The PDK used here is ASAP7 with modified .lib files: the timing, capacitance and power values were changed, while the .lef, .gds and wire RC files are unchanged. All results below are for the modified .lib, and differ from what the original PDK gives.

--- src/rtl/led_pattern_ctrl.sv ---
// led_pattern_ctrl: per-channel LED driver (OFF / ON / BLINK / PWM).
// Software writes one channel per cycle; a shared blink prescaler and a shared
// PWM counter provide the timing for every channel. led_o is registered.

// One LED channel: holds its mode/duty and produces the registered drive bit.
module led_lane #(
    parameter int PWM_BITS = 8
) (
    input  logic                gclk,
    input  logic                grst_n,
    input  logic                we,
    input  logic [1:0]          mode_in,
    input  logic [PWM_BITS-1:0] duty_in,
    input  logic                blink_ph,
    input  logic [PWM_BITS-1:0] pwm_cnt,
    output logic                led
);

    typedef enum logic [1:0] {
        M_OFF   = 2'b00,
        M_ON    = 2'b01,
        M_BLINK = 2'b10,
        M_PWM   = 2'b11
    } mode_t;

    mode_t               mode;
    logic [PWM_BITS-1:0] duty;

    // Channel configuration; mode and duty are always loaded together.
    always_ff @(posedge gclk or negedge grst_n) begin
        if (!grst_n) begin
            mode <= M_OFF;
            duty <= '0;
        end else if (we) begin
            mode <= mode_t'(mode_in);
            duty <= duty_in;
        end
    end

    // Drive bit follows the stored mode immediately, no period alignment.
    always_ff @(posedge gclk or negedge grst_n) begin
        if (!grst_n) begin
            led <= 1'b0;
        end else begin
            case (mode)
                M_OFF:   led <= 1'b0;
                M_ON:    led <= 1'b1;
                M_BLINK: led <= blink_ph;
                M_PWM:   led <= (pwm_cnt < duty);
                default: led <= 1'b0;
            endcase
        end
    end

endmodule

module led_pattern_ctrl #(
    parameter int LED_WIDTH  = 8,
    parameter int PWM_BITS   = 8,
    parameter int BLINK_HALF = 62_500_000,
    parameter int CNT_BITS   = 27,
    parameter int CH_BITS    = 3
) (
    input  logic                 clk_i,
    input  logic                 rstn_i,
    input  logic                 cfg_we_i,
    input  logic [CH_BITS-1:0]   cfg_ch_i,
    input  logic [1:0]           cfg_mode_i,
    input  logic [PWM_BITS-1:0]  cfg_duty_i,
    input  logic                 sync_i,
    output logic                 cfg_ack_o,
    output logic                 cfg_err_o,
    output logic [LED_WIDTH-1:0] led_o
);

    // One extra bit so LED_WIDTH == 2**CH_BITS is still representable.
    localparam logic [CH_BITS:0]    NUM_CH   = (CH_BITS+1)'(LED_WIDTH);
    localparam logic [CNT_BITS-1:0] BLINK_TC = CNT_BITS'(BLINK_HALF - 1);

    logic [CNT_BITS-1:0]  blink_cnt;
    logic                 blink_ph;
    logic [PWM_BITS-1:0]  pwm_cnt;
    logic                 ch_ok;
    logic [LED_WIDTH-1:0] lane_we;

    assign ch_ok = ({1'b0, cfg_ch_i} < NUM_CH);

    // Blink prescaler: phase toggles every BLINK_HALF cycles; sync restarts it.
    always_ff @(posedge clk_i or negedge rstn_i) begin
        if (!rstn_i) begin
            blink_cnt <= '0;
            blink_ph  <= 1'b0;
        end else if (sync_i) begin
            blink_cnt <= '0;
            blink_ph  <= 1'b0;
        end else if (blink_cnt == BLINK_TC) begin
            blink_cnt <= '0;
            blink_ph  <= ~blink_ph;
        end else begin
            blink_cnt <= blink_cnt + 1'b1;
        end
    end

    // Free-running PWM counter, wraps naturally at 2**PWM_BITS.
    always_ff @(posedge clk_i or negedge rstn_i) begin
        if (!rstn_i) begin
            pwm_cnt <= '0;
        end else if (sync_i) begin
            pwm_cnt <= '0;
        end else begin
            pwm_cnt <= pwm_cnt + 1'b1;
        end
    end

    // Write handshake: one ack or err pulse per write strobe.
    always_ff @(posedge clk_i or negedge rstn_i) begin
        if (!rstn_i) begin
            cfg_ack_o <= 1'b0;
            cfg_err_o <= 1'b0;
        end else begin
            cfg_ack_o <= cfg_we_i && ch_ok;
            cfg_err_o <= cfg_we_i && !ch_ok;
        end
    end

    for (genvar i = 0; i < LED_WIDTH; i++) begin : g_lane
        assign lane_we[i] = cfg_we_i && ch_ok && (cfg_ch_i == CH_BITS'(i));

        led_lane #(
            .PWM_BITS (PWM_BITS)
        ) u_lane (
            .gclk     (clk_i),
            .grst_n   (rstn_i),
            .we       (lane_we[i]),
            .mode_in  (cfg_mode_i),
            .duty_in  (cfg_duty_i),
            .blink_ph (blink_ph),
            .pwm_cnt  (pwm_cnt),
            .led      (led_o[i])
        );
    end

endmodule

--- config.mk ---
export PLATFORM = asap7
export DESIGN_NAME = led_pattern_ctrl
export DESIGN_NICKNAME = d
export VERILOG_FILES = /design/src/rtl/led_pattern_ctrl.sv
export SDC_FILE = /design/constraint.sdc
export NUM_CORES = 1
export LEC_CHECK = 0
export BC_NLDM_LIB_FILES = /design/modified/asap7sc7p5t_AO_RVT_FF_nldm_211120.lib /design/modified/asap7sc7p5t_INVBUF_RVT_FF_nldm_220122.lib /design/modified/asap7sc7p5t_OA_RVT_FF_nldm_211120.lib /design/modified/asap7sc7p5t_SIMPLE_RVT_FF_nldm_211120.lib /design/modified/asap7sc7p5t_SEQ_RVT_FF_nldm_220123.lib
export BUFFER_PORTS_ARGS = -buffer_cell BUFx4_ASAP7_75t_R
export CAP_MARGIN = 5
export CORE_MARGIN = 1
export CORE_UTILIZATION = 35
export CORNER = BC
export DETAILED_ROUTE_END_ITERATION = 16
export SETUP_SLACK_MARGIN = 50.0
export SLEW_MARGIN = 20
export SYNTH_ARGS = -nofsm -noshare
export SYNTH_HDL_FRONTEND = slang
export SYNTH_SLANG_ARGS = --single-unit
--- constraint.sdc ---
# times in ps, capacitances in fF
create_clock -name clk_i -period 420 [get_ports clk_i]
set_input_delay 84 -clock clk_i [delete_from_list [all_inputs] [get_ports clk_i]]
set_output_delay 84 -clock clk_i [all_outputs]
set_load 5 [all_outputs]
--- asap7_excerpts/config.mk ---
# Excerpt of asap7/config.mk
# A value set with ?= is a default, which the design's own settings replace.
export DONT_USE_CELLS          = *x1p*_ASAP7* *xp*_ASAP7*
export DONT_USE_CELLS          += SDF* ICG*
export IO_PLACER_H             ?= M4
export IO_PLACER_V             ?= M5
export PLACE_DENSITY ?= 0.60
export MIN_ROUTING_LAYER       ?= M2
export MIN_CLK_ROUTING_LAYER   ?= M4
export MAX_ROUTING_LAYER       ?= M7
--- asap7_excerpts/tech.lef ---
# Excerpt of asap7/lef/asap7_tech_1x_201209.lef
LAYER M2
  TYPE ROUTING ;
  DIRECTION HORIZONTAL ;
  WIDTH 0.018 ;
  PITCH 0.045 0.036 ;
END M2
LAYER M3
  TYPE ROUTING ;
  DIRECTION VERTICAL ;
  PITCH 0.036 ;
  WIDTH 0.018 ;
END M3
LAYER M4
  TYPE ROUTING ;
  DIRECTION HORIZONTAL ;
  PITCH 0.048 ;
  WIDTH 0.024 ;
END M4
LAYER M5
  TYPE ROUTING ;
  DIRECTION VERTICAL ;
  PITCH 0.048 ;
  WIDTH 0.024 ;
END M5
LAYER M6
  TYPE ROUTING ;
  DIRECTION HORIZONTAL ;
  PITCH 0.064 ;
  WIDTH 0.032 ;
END M6
LAYER M7
  TYPE ROUTING ;
  DIRECTION VERTICAL ;
  PITCH 0.064 ;
  WIDTH 0.032 ;
  TYPE ROUTING ;
  DIRECTION VERTICAL ;
END M7
# Excerpt of asap7/lef/asap7sc7p5t_28_R_1x_220121a.lef
SITE asap7sc7p5t
  CLASS CORE ;
  SIZE 0.054 BY 0.270 ;
END asap7sc7p5t
--- asap7_excerpts/setRC.tcl ---
# Excerpt of asap7/setRC.tcl
# kohm/um and fF/um, for estimates until the routed wires are extracted.
set_layer_rc -layer M2 -resistance 4.62311E-02 -capacitance 1.84542E-01
set_layer_rc -layer M3 -resistance 3.63251E-02 -capacitance 1.53955E-01
set_layer_rc -layer M4 -resistance 2.03083E-02 -capacitance 1.89434E-01
set_layer_rc -layer M5 -resistance 1.93005E-02 -capacitance 1.71593E-01
set_layer_rc -layer M6 -resistance 1.18619E-02 -capacitance 1.76146E-01
set_layer_rc -layer M7 -resistance 1.25311E-02 -capacitance 1.47030E-01
set_wire_rc -signal -resistance 3.23151E-02 -capacitance 1.73323E-01
set_wire_rc -clock -resistance 5.13971E-02 -capacitance 1.44549E-01
--- asap7_excerpts/modified/cells.lib ---
/* Modified .lib (not the original ASAP7 values) */
/* Excerpt of the modified library that the flow read. Cells: for some kinds of gate, the type with
   the most total area after synthesis. It also covers part of the worst setup path after layout.
   Delay tables are given for some arcs of that path, cut to the rows and columns near its slews and
   loads. Further tables are examples, with their first few index points only. All files have the
   units and conditions of the first. Everything else is left out. */
/* /design/modified/asap7sc7p5t_AO_RVT_FF_nldm_211120.lib (modified) */
library (asap7sc7p5t_AO_RVT_FF_nldm_211120) {
  delay_model : table_lookup;
  capacitive_load_unit (1,ff);
  leakage_power_unit : "1pW";
  time_unit : "1ps";
  voltage_unit : "1V";
  nom_voltage : 0.77;
  lu_table_template (delay_template_7x7_x1) {
    variable_1 : input_net_transition;
    variable_2 : total_output_net_capacitance;
  }
  power_lut_template (power_template_7x7_x1) {
    variable_1 : input_transition_time;
    variable_2 : total_output_net_capacitance;
  }
  cell (AO21x1_ASAP7_75t_R) {
    area : 0.08748;
    leakage_power () {
      value : 50.8494;
    }
    pin (Y) {
      direction : output;
      function : "(A1 * A2) + (B)";
      timing () {
        related_pin : "A1";
        timing_sense : positive_unate;
        timing_type : combinational;
        cell_rise (delay_template_7x7_x1) {
          index_1 ("5, 10, 20");
          index_2 ("0.72, 1.44");
          values ( \
            "13.2899, 15.7416", \
            "14.2362, 16.6919", \
            "15.803, 18.3036" \
          );
        }
      }
      internal_power () {
        related_pin : "B";
        when : "(!A1 * !A2)";
        rise_power (power_template_7x7_x1) {
          index_1 ("5, 10, 20");
          index_2 ("0.72, 1.44, 2.88");
          values ( \
            "0.0971591, 0.10173, 0.105694", \
            "0.092494, 0.0962551, 0.100358", \
            "0.0897624, 0.0931718, 0.0975047" \
          );
        }
      }
    }
    pin (A1) {
      direction : input;
      capacitance : 0.458806;
    }
    pin (A2) {
      direction : input;
      capacitance : 0.469288;
    }
    pin (B) {
      direction : input;
      capacitance : 0.469503;
    }
  }
}
/* /design/modified/asap7sc7p5t_INVBUF_RVT_FF_nldm_220122.lib (modified) */
library (asap7sc7p5t_INVBUF_RVT_FF_nldm_211120) {
  lu_table_template (delay_template_7x7_x1) {
    variable_1 : input_net_transition;
    variable_2 : total_output_net_capacitance;
  }
  cell (BUFx2_ASAP7_75t_R) {
    area : 0.0729;
    leakage_power () {
      value : 40.8799;
    }
    pin (Y) {
      direction : output;
      function : "A";
      timing () {
        related_pin : "A";
        timing_sense : positive_unate;
        timing_type : combinational;
        cell_rise (delay_template_7x7_x1) {
          index_1 ("5, 10, 20");
          index_2 ("1.44, 2.88, 5.76");
          values ( \
            "11.1647, 13.1768, 16.7448", \
            "12.5062, 14.5133, 18.0834", \
            "14.8837, 16.8782, 20.4393" \
          );
        }
      }
    }
    pin (A) {
      direction : input;
      capacitance : 0.473174;
    }
  }
  cell (INVx1_ASAP7_75t_R) {
    area : 0.04374;
    leakage_power () {
      value : 19.5697;
    }
    pin (Y) {
      direction : output;
      function : "!A";
      timing () {
        related_pin : "A";
        timing_sense : negative_unate;
        timing_type : combinational;
        cell_rise (delay_template_7x7_x1) {
          index_1 ("5, 10");
          index_2 ("0.72, 1.44");
          values ( \
            "3.50068, 4.83177", \
            "4.49689, 5.96524" \
          );
        }
      }
    }
    pin (A) {
      direction : input;
      capacitance : 0.478601;
    }
  }
}
/* /design/modified/asap7sc7p5t_OA_RVT_FF_nldm_211120.lib (modified) */
library (asap7sc7p5t_OA_RVT_FF_nldm_211120) {
  lu_table_template (delay_template_7x7_x1) {
    variable_1 : input_net_transition;
    variable_2 : total_output_net_capacitance;
  }
  cell (OA21x2_ASAP7_75t_R) {
    area : 0.10206;
    leakage_power () {
      value : 59.1965;
    }
    pin (Y) {
      direction : output;
      function : "(A1 * B) + (A2 * B)";
      timing () {
        related_pin : "A1";
        timing_sense : positive_unate;
        timing_type : combinational;
        cell_rise (delay_template_7x7_x1) {
          index_1 ("5, 10, 20");
          index_2 ("1.44, 2.88, 5.76");
          values ( \
            "11.2039, 13.0166, 16.1218", \
            "12.2508, 14.064, 17.1667", \
            "14.2579, 16.0525, 19.1488" \
          );
        }
      }
    }
    pin (A1) {
      direction : input;
      capacitance : 0.60599;
    }
    pin (A2) {
      direction : input;
      capacitance : 0.63552;
    }
    pin (B) {
      direction : input;
      capacitance : 0.623595;
    }
  }
}
/* /design/modified/asap7sc7p5t_SIMPLE_RVT_FF_nldm_211120.lib (modified) */
library (asap7sc7p5t_SIMPLE_RVT_FF_nldm_250407) {
  lu_table_template (delay_template_7x7) {
    variable_1 : input_net_transition;
    variable_2 : total_output_net_capacitance;
  }
  power_lut_template (power_template_7x7) {
    variable_1 : input_transition_time;
    variable_2 : total_output_net_capacitance;
  }
  cell (AND2x2_ASAP7_75t_R) {
    area : 0.08748;
    pin (Y) {
      direction : output;
      function : "(A * B)";
      timing () {
        related_pin : "B";
        timing_sense : positive_unate;
        timing_type : combinational;
        cell_rise (delay_template_7x7) {
          index_1 ("5, 10, 20");
          index_2 ("1.44, 2.88, 5.76");
          values ( \
            "12.6608, 14.8457, 18.6024", \
            "13.9264, 16.1019, 19.8703", \
            "16.2464, 18.4207, 22.2069" \
          );
        }
      }
    }
    pin (A) {
      direction : input;
      capacitance : 0.412835;
    }
    pin (B) {
      direction : input;
      capacitance : 0.421218;
    }
  }
  cell (AND3x1_ASAP7_75t_R) {
    area : 0.08748;
    cell_leakage_power : 45.7824;
    leakage_power () {
      value : 45.7824;
    }
    pin (Y) {
      direction : output;
      function : "(A * B * C)";
    }
    pin (A) {
      direction : input;
      capacitance : 0.476925;
    }
    pin (B) {
      direction : input;
      capacitance : 0.447086;
    }
    pin (C) {
      direction : input;
      capacitance : 0.471154;
    }
  }
  cell (MAJx2_ASAP7_75t_R) {
    area : 0.13122;
    cell_leakage_power : 104.583;
    leakage_power () {
      value : 104.583;
    }
    pin (Y) {
      direction : output;
      function : "(A * B) + (A * C) + (B * C)";
      timing () {
        related_pin : "A";
        timing_sense : positive_unate;
        timing_type : combinational;
        cell_rise (delay_template_7x7) {
          index_1 ("5, 10");
          index_2 ("1.44, 2.88");
          values ( \
            "16.076, 18.5631", \
            "17.4732, 19.9565" \
          );
        }
      }
    }
    pin (A) {
      direction : input;
      capacitance : 0.448861;
    }
    pin (B) {
      direction : input;
      capacitance : 0.850476;
    }
    pin (C) {
      direction : input;
      capacitance : 0.732401;
    }
  }
  cell (NAND2x1_ASAP7_75t_R) {
    area : 0.08748;
    cell_leakage_power : 59.8787;
    leakage_power () {
      value : 59.8787;
    }
    pin (Y) {
      direction : output;
      function : "(!A) + (!B)";
      timing () {
        related_pin : "A";
        timing_sense : negative_unate;
        timing_type : combinational;
        cell_rise (delay_template_7x7) {
          index_1 ("5, 10, 20");
          index_2 ("0.72, 1.44");
          values ( \
            "5.89375, 7.41547", \
            "7.13942, 8.67023", \
            "9.34367, 11.1651" \
          );
        }
      }
    }
    pin (A) {
      direction : input;
      capacitance : 0.927923;
    }
    pin (B) {
      direction : input;
      capacitance : 0.929273;
    }
  }
  cell (NOR2x1_ASAP7_75t_R) {
    area : 0.08748;
    cell_leakage_power : 21.1015;
    leakage_power () {
      value : 21.1015;
    }
    pin (Y) {
      direction : output;
      function : "(!A * !B)";
      timing () {
        related_pin : "A";
        timing_sense : negative_unate;
        timing_type : combinational;
        cell_rise (delay_template_7x7) {
          index_1 ("5, 10");
          index_2 ("0.72, 1.44, 2.88");
          values ( \
            "6.6585, 8.51233, 12.1382", \
            "7.85451, 9.76751, 13.4115" \
          );
        }
      }
      internal_power () {
        related_pin : "B";
        rise_power (power_template_7x7) {
          index_1 ("5, 10");
          index_2 ("0.72, 1.44");
          values ( \
            "0.501188, 0.512771", \
            "0.488311, 0.497916" \
          );
        }
      }
    }
    pin (A) {
      direction : input;
      capacitance : 0.762608;
    }
    pin (B) {
      direction : input;
      capacitance : 0.772933;
    }
  }
  cell (OR4x1_ASAP7_75t_R) {
    area : 0.10206;
    cell_leakage_power : 62.144;
    leakage_power () {
      value : 62.144;
    }
    pin (Y) {
      direction : output;
      function : "(A) + (B) + (C) + (D)";
      timing () {
        related_pin : "C";
        timing_sense : positive_unate;
        timing_type : combinational;
        cell_fall (delay_template_7x7) {
          index_1 ("20, 40");
          index_2 ("2.88, 5.76, 11.52, 23.04");
          values ( \
            "27.8451, 34.1058, 45.2613, 66.5485", \
            "30.3276, 36.655, 47.8364, 69.1264" \
          );
        }
      }
    }
    pin (A) {
      direction : input;
      capacitance : 0.46642;
    }
    pin (B) {
      direction : input;
      capacitance : 0.435688;
    }
    pin (C) {
      direction : input;
      capacitance : 0.434757;
    }
    pin (D) {
      direction : input;
      capacitance : 0.447615;
    }
  }
  cell (OR5x1_ASAP7_75t_R) {
    area : 0.11664;
    pin (Y) {
      direction : output;
      function : "(A) + (B) + (C) + (D) + (E)";
      timing () {
        related_pin : "E";
        timing_sense : positive_unate;
        timing_type : combinational;
        cell_fall (delay_template_7x7) {
          index_1 ("20, 40");
          index_2 ("1.44, 2.88, 5.76");
          values ( \
            "29.2047, 33.2774, 39.978", \
            "31.0948, 35.1717, 41.8973" \
          );
        }
      }
    }
    pin (A) {
      direction : input;
      capacitance : 0.402811;
    }
    pin (B) {
      direction : input;
      capacitance : 0.370959;
    }
    pin (C) {
      direction : input;
      capacitance : 0.369537;
    }
    pin (D) {
      direction : input;
      capacitance : 0.369825;
    }
    pin (E) {
      direction : input;
      capacitance : 0.398771;
    }
  }
  cell (TIEHIx1_ASAP7_75t_R) {
    area : 0.04374;
    cell_leakage_power : 0.371884;
    leakage_power () {
      value : 0.371884;
    }
    pin (H) {
      direction : output;
      function : "1";
    }
  }
  cell (XNOR2x2_ASAP7_75t_R) {
    area : 0.16038;
    cell_leakage_power : 137.385;
    leakage_power () {
      value : 137.385;
    }
    pin (Y) {
      direction : output;
      function : "(A * B) + (!A * !B)";
    }
    pin (A) {
      direction : input;
      capacitance : 0.930726;
    }
    pin (B) {
      direction : input;
      capacitance : 0.872332;
    }
  }
  cell (XOR2x2_ASAP7_75t_R) {
    area : 0.16038;
    pin (Y) {
      direction : output;
      function : "(A * !B) + (!A * B)";
      timing () {
        related_pin : "B";
        timing_sense : non_unate;
        timing_type : combinational;
        cell_rise (delay_template_7x7) {
          index_1 ("10, 20");
          index_2 ("1.44, 2.88");
          values ( \
            "20.3137, 22.4142", \
            "22.6818, 24.7806" \
          );
        }
      }
    }
    pin (A) {
      direction : input;
      capacitance : 0.85641;
    }
    pin (B) {
      direction : input;
      capacitance : 0.930296;
    }
  }
}
/* /design/modified/asap7sc7p5t_SEQ_RVT_FF_nldm_220123.lib (modified) */
library (asap7sc7p5t_SEQ_RVT_FF_nldm_220123) {
  lu_table_template (delay_template_7x7) {
    variable_1 : input_net_transition;
    variable_2 : total_output_net_capacitance;
  }
  power_lut_template (passive_power_template_7x1) {
    variable_1 : input_transition_time;
  }
  cell (DFFASRHQNx1_ASAP7_75t_R) {
    area : 0.37908;
    leakage_power () {
      value : 169.697;
    }
    pin (QN) {
      direction : output;
      function : "IQN";
      timing () {
        related_pin : "CLK";
        timing_sense : non_unate;
        timing_type : rising_edge;
        cell_fall (delay_template_7x7) {
          index_1 ("5, 10");
          index_2 ("2.88, 5.76");
          values ( \
            "35.0675, 42.2924", \
            "36.2209, 43.4437" \
          );
        }
      }
    }
    pin (CLK) {
      direction : input;
      capacitance : 0.447805;
      internal_power () {
        when : "(!D * !RESETN * !SETN * !QN)";
        rise_power (passive_power_template_7x1) {
          index_1 ("5, 10, 20");
          values ( \
            "0.26091, 0.257135, 0.253478" \
          );
        }
      }
    }
    pin (D) {
      direction : input;
      capacitance : 0.554852;
    }
    pin (RESETN) {
      direction : input;
      capacitance : 0.714589;
    }
    pin (SETN) {
      direction : input;
      capacitance : 1.03637;
    }
    ff (IQN,IQNN) {
      clear : "!SETN";
      clocked_on : "CLK";
      next_state : "!D";
      preset : "!RESETN";
    }
  }
}
Results with the modified .lib:
## The excerpt's cells in the synthesized netlist

Cells by type:

| library cell | number | area of all instances (µm²) |
|---|---|---|
| DFFASRHQNx1 | 125 | 47.385 |
| AO21x1 | 67 | 5.861 |
| NOR2x1 | 60 | 5.249 |
| NAND2x1 | 38 | 3.324 |
| OA21x2 | 29 | 2.960 |
| XNOR2x2 | 18 | 2.887 |
| BUFx2 | 39 | 2.843 |
| INVx1 | 58 | 2.537 |
| AND3x1 | 21 | 1.837 |
| OR4x1 | 17 | 1.735 |
| XOR2x2 | 10 | 1.604 |
| AND2x2 | 15 | 1.312 |
| OR5x1 | 5 | 0.583 |
| MAJx2 | 1 | 0.131 |
| TIEHIx1 | 1 | 0.044 |
| types not in the excerpt (22) | 130 | 16.330 |
| all cells | 634 | 96.622 |

## Cell delays on the worst setup path of the routed design

Loads are pin plus wire capacitance. Wire resistance can move a delay away from a plain table lookup.

- Path kind: register to register
- Clock arrival at the launching flip-flop: 49.3 ps

Arcs:

| library cell | arc | edges | wire delay to the input (ps) | input slew (ps) | fanout | load (fF) | cell delay (ps) | arrival at the output (ps) |
|---|---|---|---|---|---|---|---|---|
| DFFASRHQNx1 | CLK -> QN | rise -> fall | 0.0 | 8.5 | 5 | 3.75 | 37.9 | 87.2 |
| OR5x1 | E -> Y | fall -> fall | 0.4 | 24.2 | 7 | 5.20 | 38.6 | 126.1 |
| OR4x1 | C -> Y | fall -> fall | 0.8 | 28.6 | 9 | 5.91 | 35.0 | 161.9 |
| OR4x1 | C -> Y | fall -> fall | 1.1 | 29.5 | 4 | 3.40 | 30.0 | 193.0 |
| XOR2x2 | B -> Y | fall -> rise | 0.2 | 19.2 | 1 | 0.55 | 21.2 | 214.4 |
| AND2x2 | B -> Y | rise -> rise | 0.0 | 5.2 | 1 | 0.59 | 11.4 | 225.9 |

- Data arrival time: 225.9 ps
- Data required time: 458.0 ps
- Slack: 232.1 ps

Results with the modified .lib:
==> results.md <==
- Max_slew headroom: about 40%
- Sequential area share after synthesis: between 40% and 50%
- Routability cong.: between 0.5 and 0.6
- Pint: roughly 0.75 mW
- Crit start category: flip-flop
- Max stage delay on crit path: ~39 ps
- DR top layer: M5
- RSZ-0062 raised after global routing: no
- Synth warnings: 1
- Post-DP HPWL: between 1000 and 1500 um
- Worst min path class: reg -> reg
- Iter 0 DRT Violations: around 200
- Syn Inst Count: between 600 and 700
- Sum of negative setup slack: 0 ps
- Combinational share of power: between 20% and 30%
- GR Overflow Total: 0
- Synth Flop Type: DFFASRHQNx1
- NetSw: between 0.3 and 0.4 mW
- Final wirelength: between 1500 and 2000 um
- H-tree Lvls: 4
- Status: completed
- CP Capture Type: flip-flop
- M3 WL: 854 um
- Post-CTS Resized: 0
- Sink Count: about 130
- Sequential fraction of design power: 37.3%
- Avg WL per Cell: roughly 2.0 um
- Most frequent CP cell: OR4x1
- Setup WS post-layout: about 230 ps
- Clock root buffer: BUFx4
- Total iterations of the first detailed-routing run: 4
- DR vias/cell: 6.91
- Clock Path Buffers: 2
- WP data required: 458 ps
- Fin nets: around 800
- Crit Path Class: reg -> reg
- Chip width: approximately 19 um
- Worst Min Path Start: g_lane[1].u_lane.duty[1]
- Max IR drop VDD: about 3 mV
- Syn Area/Cell: around 0.15 um^2
- I/O pin count: 27
- # fillers: between 1k and 1.5k
- Crit-path cells: OR5x1 > OR4x1 > OR4x1 > XOR2x2 > AND2x2
- Clock share of power: 39.5%
- Max Cap Viol: 0
- Worst slew pin tran: around 190 ps
- Worst skew pair latency: roughly 51 ps
- TritonCTS clock tree: done
- Synth cell types: 37
- M4 wire len: approximately 120 um
- TritonCTS Buffers: 17
- Final worst path period share: about 45%
- Largest net degree at the start of global routing: 126
- Fin cells: just under 900
- Share of layout cells above drive strength 1: about 22%
- LEAKAGE: between 30 and 40 nW
- Top Family by Delay on Critical Path: simple AND/OR/NAND/NOR gates
- Finish-stage setup viols: 0
- Mapped Area: ~97 um^2
- Dpl ws: 219 ps
- Core area: ~270 um^2
- CP Data Arrival Time: 226 ps
- Register area: between 40 and 50 um^2
- Post-CTS setup buffer count: 0
- Antenna-violating nets left: 0
- Site Rows: ~60
- Crit Reg-Reg Startpoint: blink_cnt[0]
- Number of diodes: 0
- Pwr Total: around 1.1 mW
- Max Clk Rate: 5320 MHz
- Layout overhead on the synthesized area: 14.1%
- Die Span Y: around 19 um
- Clock transition at path regs: about 11 ps
- Worst path buffer plus inverter count: 0
- Routed vias: just over 6k
- Power Density: around 10000 nW/um^2
- #FFs+latches synth: 125
- Vias in the first global route: about 5.5k
- Wl on M2: approximately 760 um
- Hold Vio Cnt, Final: 0
- # DRC: 0
- Area of the multi-input gates: roughly 43 um^2
- Die area: around 350 um^2
- Initial Utilization: 35.4%
- Period minus WS final: 188 ps
- Critical path startpoint: blink_cnt[0]
- Hold buffer count at cts: 0
- Port buffer count: 25
- Max-slew violation count: 0
- Crit path max fanout: 9
- Post-Route Skew: 4.20 ps
- CP max-delay cell: OR5x1
- Sw Ratio: between 30% and 40%
- Cell Count Post-Placement: approximately 860
- FFs w/ async S/R, synth: 100%
- First-pass GRT wire length: approximately 2800 um
- Total routing usage reported by global routing: 6.39%
## worst min-delay path, cell delays in order (launching register included)
cell and delay, ps:
DFFASRHQNx1 31, NAND2x1 5, OA21x2 8
## placed cells by master, fill, tap and decap left out, types with 2 or more instances in the layout
cell type and n:
DFFASRHQNx1 125, TIEHIx1 125, AO21x1 67, NOR2x1 60, INVx1 58, NAND2x1 38, OA21x2 29, BUFx4 26
AND3x1 21, XNOR2x2 18, OAI21x1 18, OA211x2 18, OR4x1 17, OR3x1 16, BUFx10 16, AND2x2 15
AO22x1 14, XOR2x2 10, AO221x1 9, OR2x2 8, AOI22x1 8, OAI22x1 7, AND4x1 6, OR5x1 5
OA22x2 5, OA222x2 4, INVx3 4, NAND3x1 3, AO211x2 3, AO222x2 2, CKINVDCx5p33 2, INVx5 2
INVx4 2, INVx6 2
## final timing paths
path	endpoint	slack, ps	cells after the start
setup / recovery	blink_cnt[25]	232	5
hold / removal	g_lane[1].u_lane.duty[1]	34	2
setup reg to reg	blink_cnt[25]	232	5
hold reg to reg	g_lane[1].u_lane.duty[1]	34	2
max in group asynchronous	pwm_cnt[0]	307	1
min in group asynchronous	g_lane[5].u_lane.led	71	1
## synthesized netlist by cell type, types with 2 or more instances
library cell  count  area share (%)
DFFASRHQNx1     125              49
AO21x1           67             6.1
NOR2x1           60             5.4
INVx1            58             2.6
BUFx2            39             2.9
NAND2x1          38             3.4
OA21x2           29             3.1
AND3x1           21             1.9
OA211x2          18             2.2
OAI21x1          18             2.2
XNOR2x2          18             3.0
OR4x1            17             1.8
OR3x1            16             1.4
AND2x2           15             1.4
AO22x1           14             1.9
XOR2x2           10             1.7
AO221x1           9             1.4
AOI22x1           8             1.2
OR2x2             8            0.72
OAI22x1           7             1.1
AND4x1            6            0.63
OA22x2            5            0.75
OR5x1             5            0.60
OA222x2           4            0.72
AO211x2           3            0.72
NAND3x1           3            0.50
AO222x2           2            0.36
BUFx3             2            0.18
## layer usage
metal  vias to the layer above  global-route usage [%]
M1                        2320                       -
M2                        3554                    15.9
M3                         267                    12.3
M4                          45                    1.60
M5                           0                    1.65
M6                           0                       0
M7                           -                       0
## metrics by stage
stage               utilization [%]  hold WS, ps  instance area (um^2)
floorplan                         -         32.7                   102
global placement               38.5         33.5                   105
detailed placement             38.5         33.7                   105
CTS                            40.4         34.1                   110
global route                   40.4         35.4                   110
finish                         40.4         34.2                   110
## power by group through the flow
| stage | clock [mW] | sequential, mW | combinational, mW |
|---|---|---|---|
| global placement | 0 | 0.419 | 0.254 |
| global route | 0.457 | 0.419 | 0.271 |
| detailed placement | 0 | 0.418 | 0.256 |
| CTS | 0.444 | 0.414 | 0.257 |
| finish | 0.437 | 0.413 | 0.256 |
| floorplan | 0 | 0.406 | 0.223 |
## layout make-up
| class | count | share of cell area, % |
|---|---|---|
| clock buffers | 19 | 3.23 |
| clock inverters | 13 | 1.53 |
| inverters | 58 | 2.30 |
| multi-input cells | 407 | 39.4 |
| flip-flops and latches | 125 | 43.0 |
| well taps | 122 | 3.23 |
| tie cells | 126 | 5.00 |
| repair buffers | 25 | 2.31 |
## logic make-up (layout without fill, tap and decap cells)
group	count (synthesis)	in the layout	share of synthesized area (%)
compound gates	187	187	22.1
xor+xnor	28	28	4.65
fa+ha+maj	1	1	0.136
buf+inv	100	115	5.90
flops	125	125	49.0
other cells	2	126	0.0905
simple gates	191	191	18.1
## registers in the layout, indices dropped and copies added, names as in the netlist
| register | count |
|---|---|
| g_lane.u_lane.mode | 16 |
| cfg_ack_o | 1 |
| pwm_cnt | 8 |
| blink_cnt | 27 |
| g_lane.u_lane.led | 8 |
| g_lane.u_lane.duty | 64 |
| blink_ph | 1 |
Note: power is estimated with default switching activity, not from simulation.
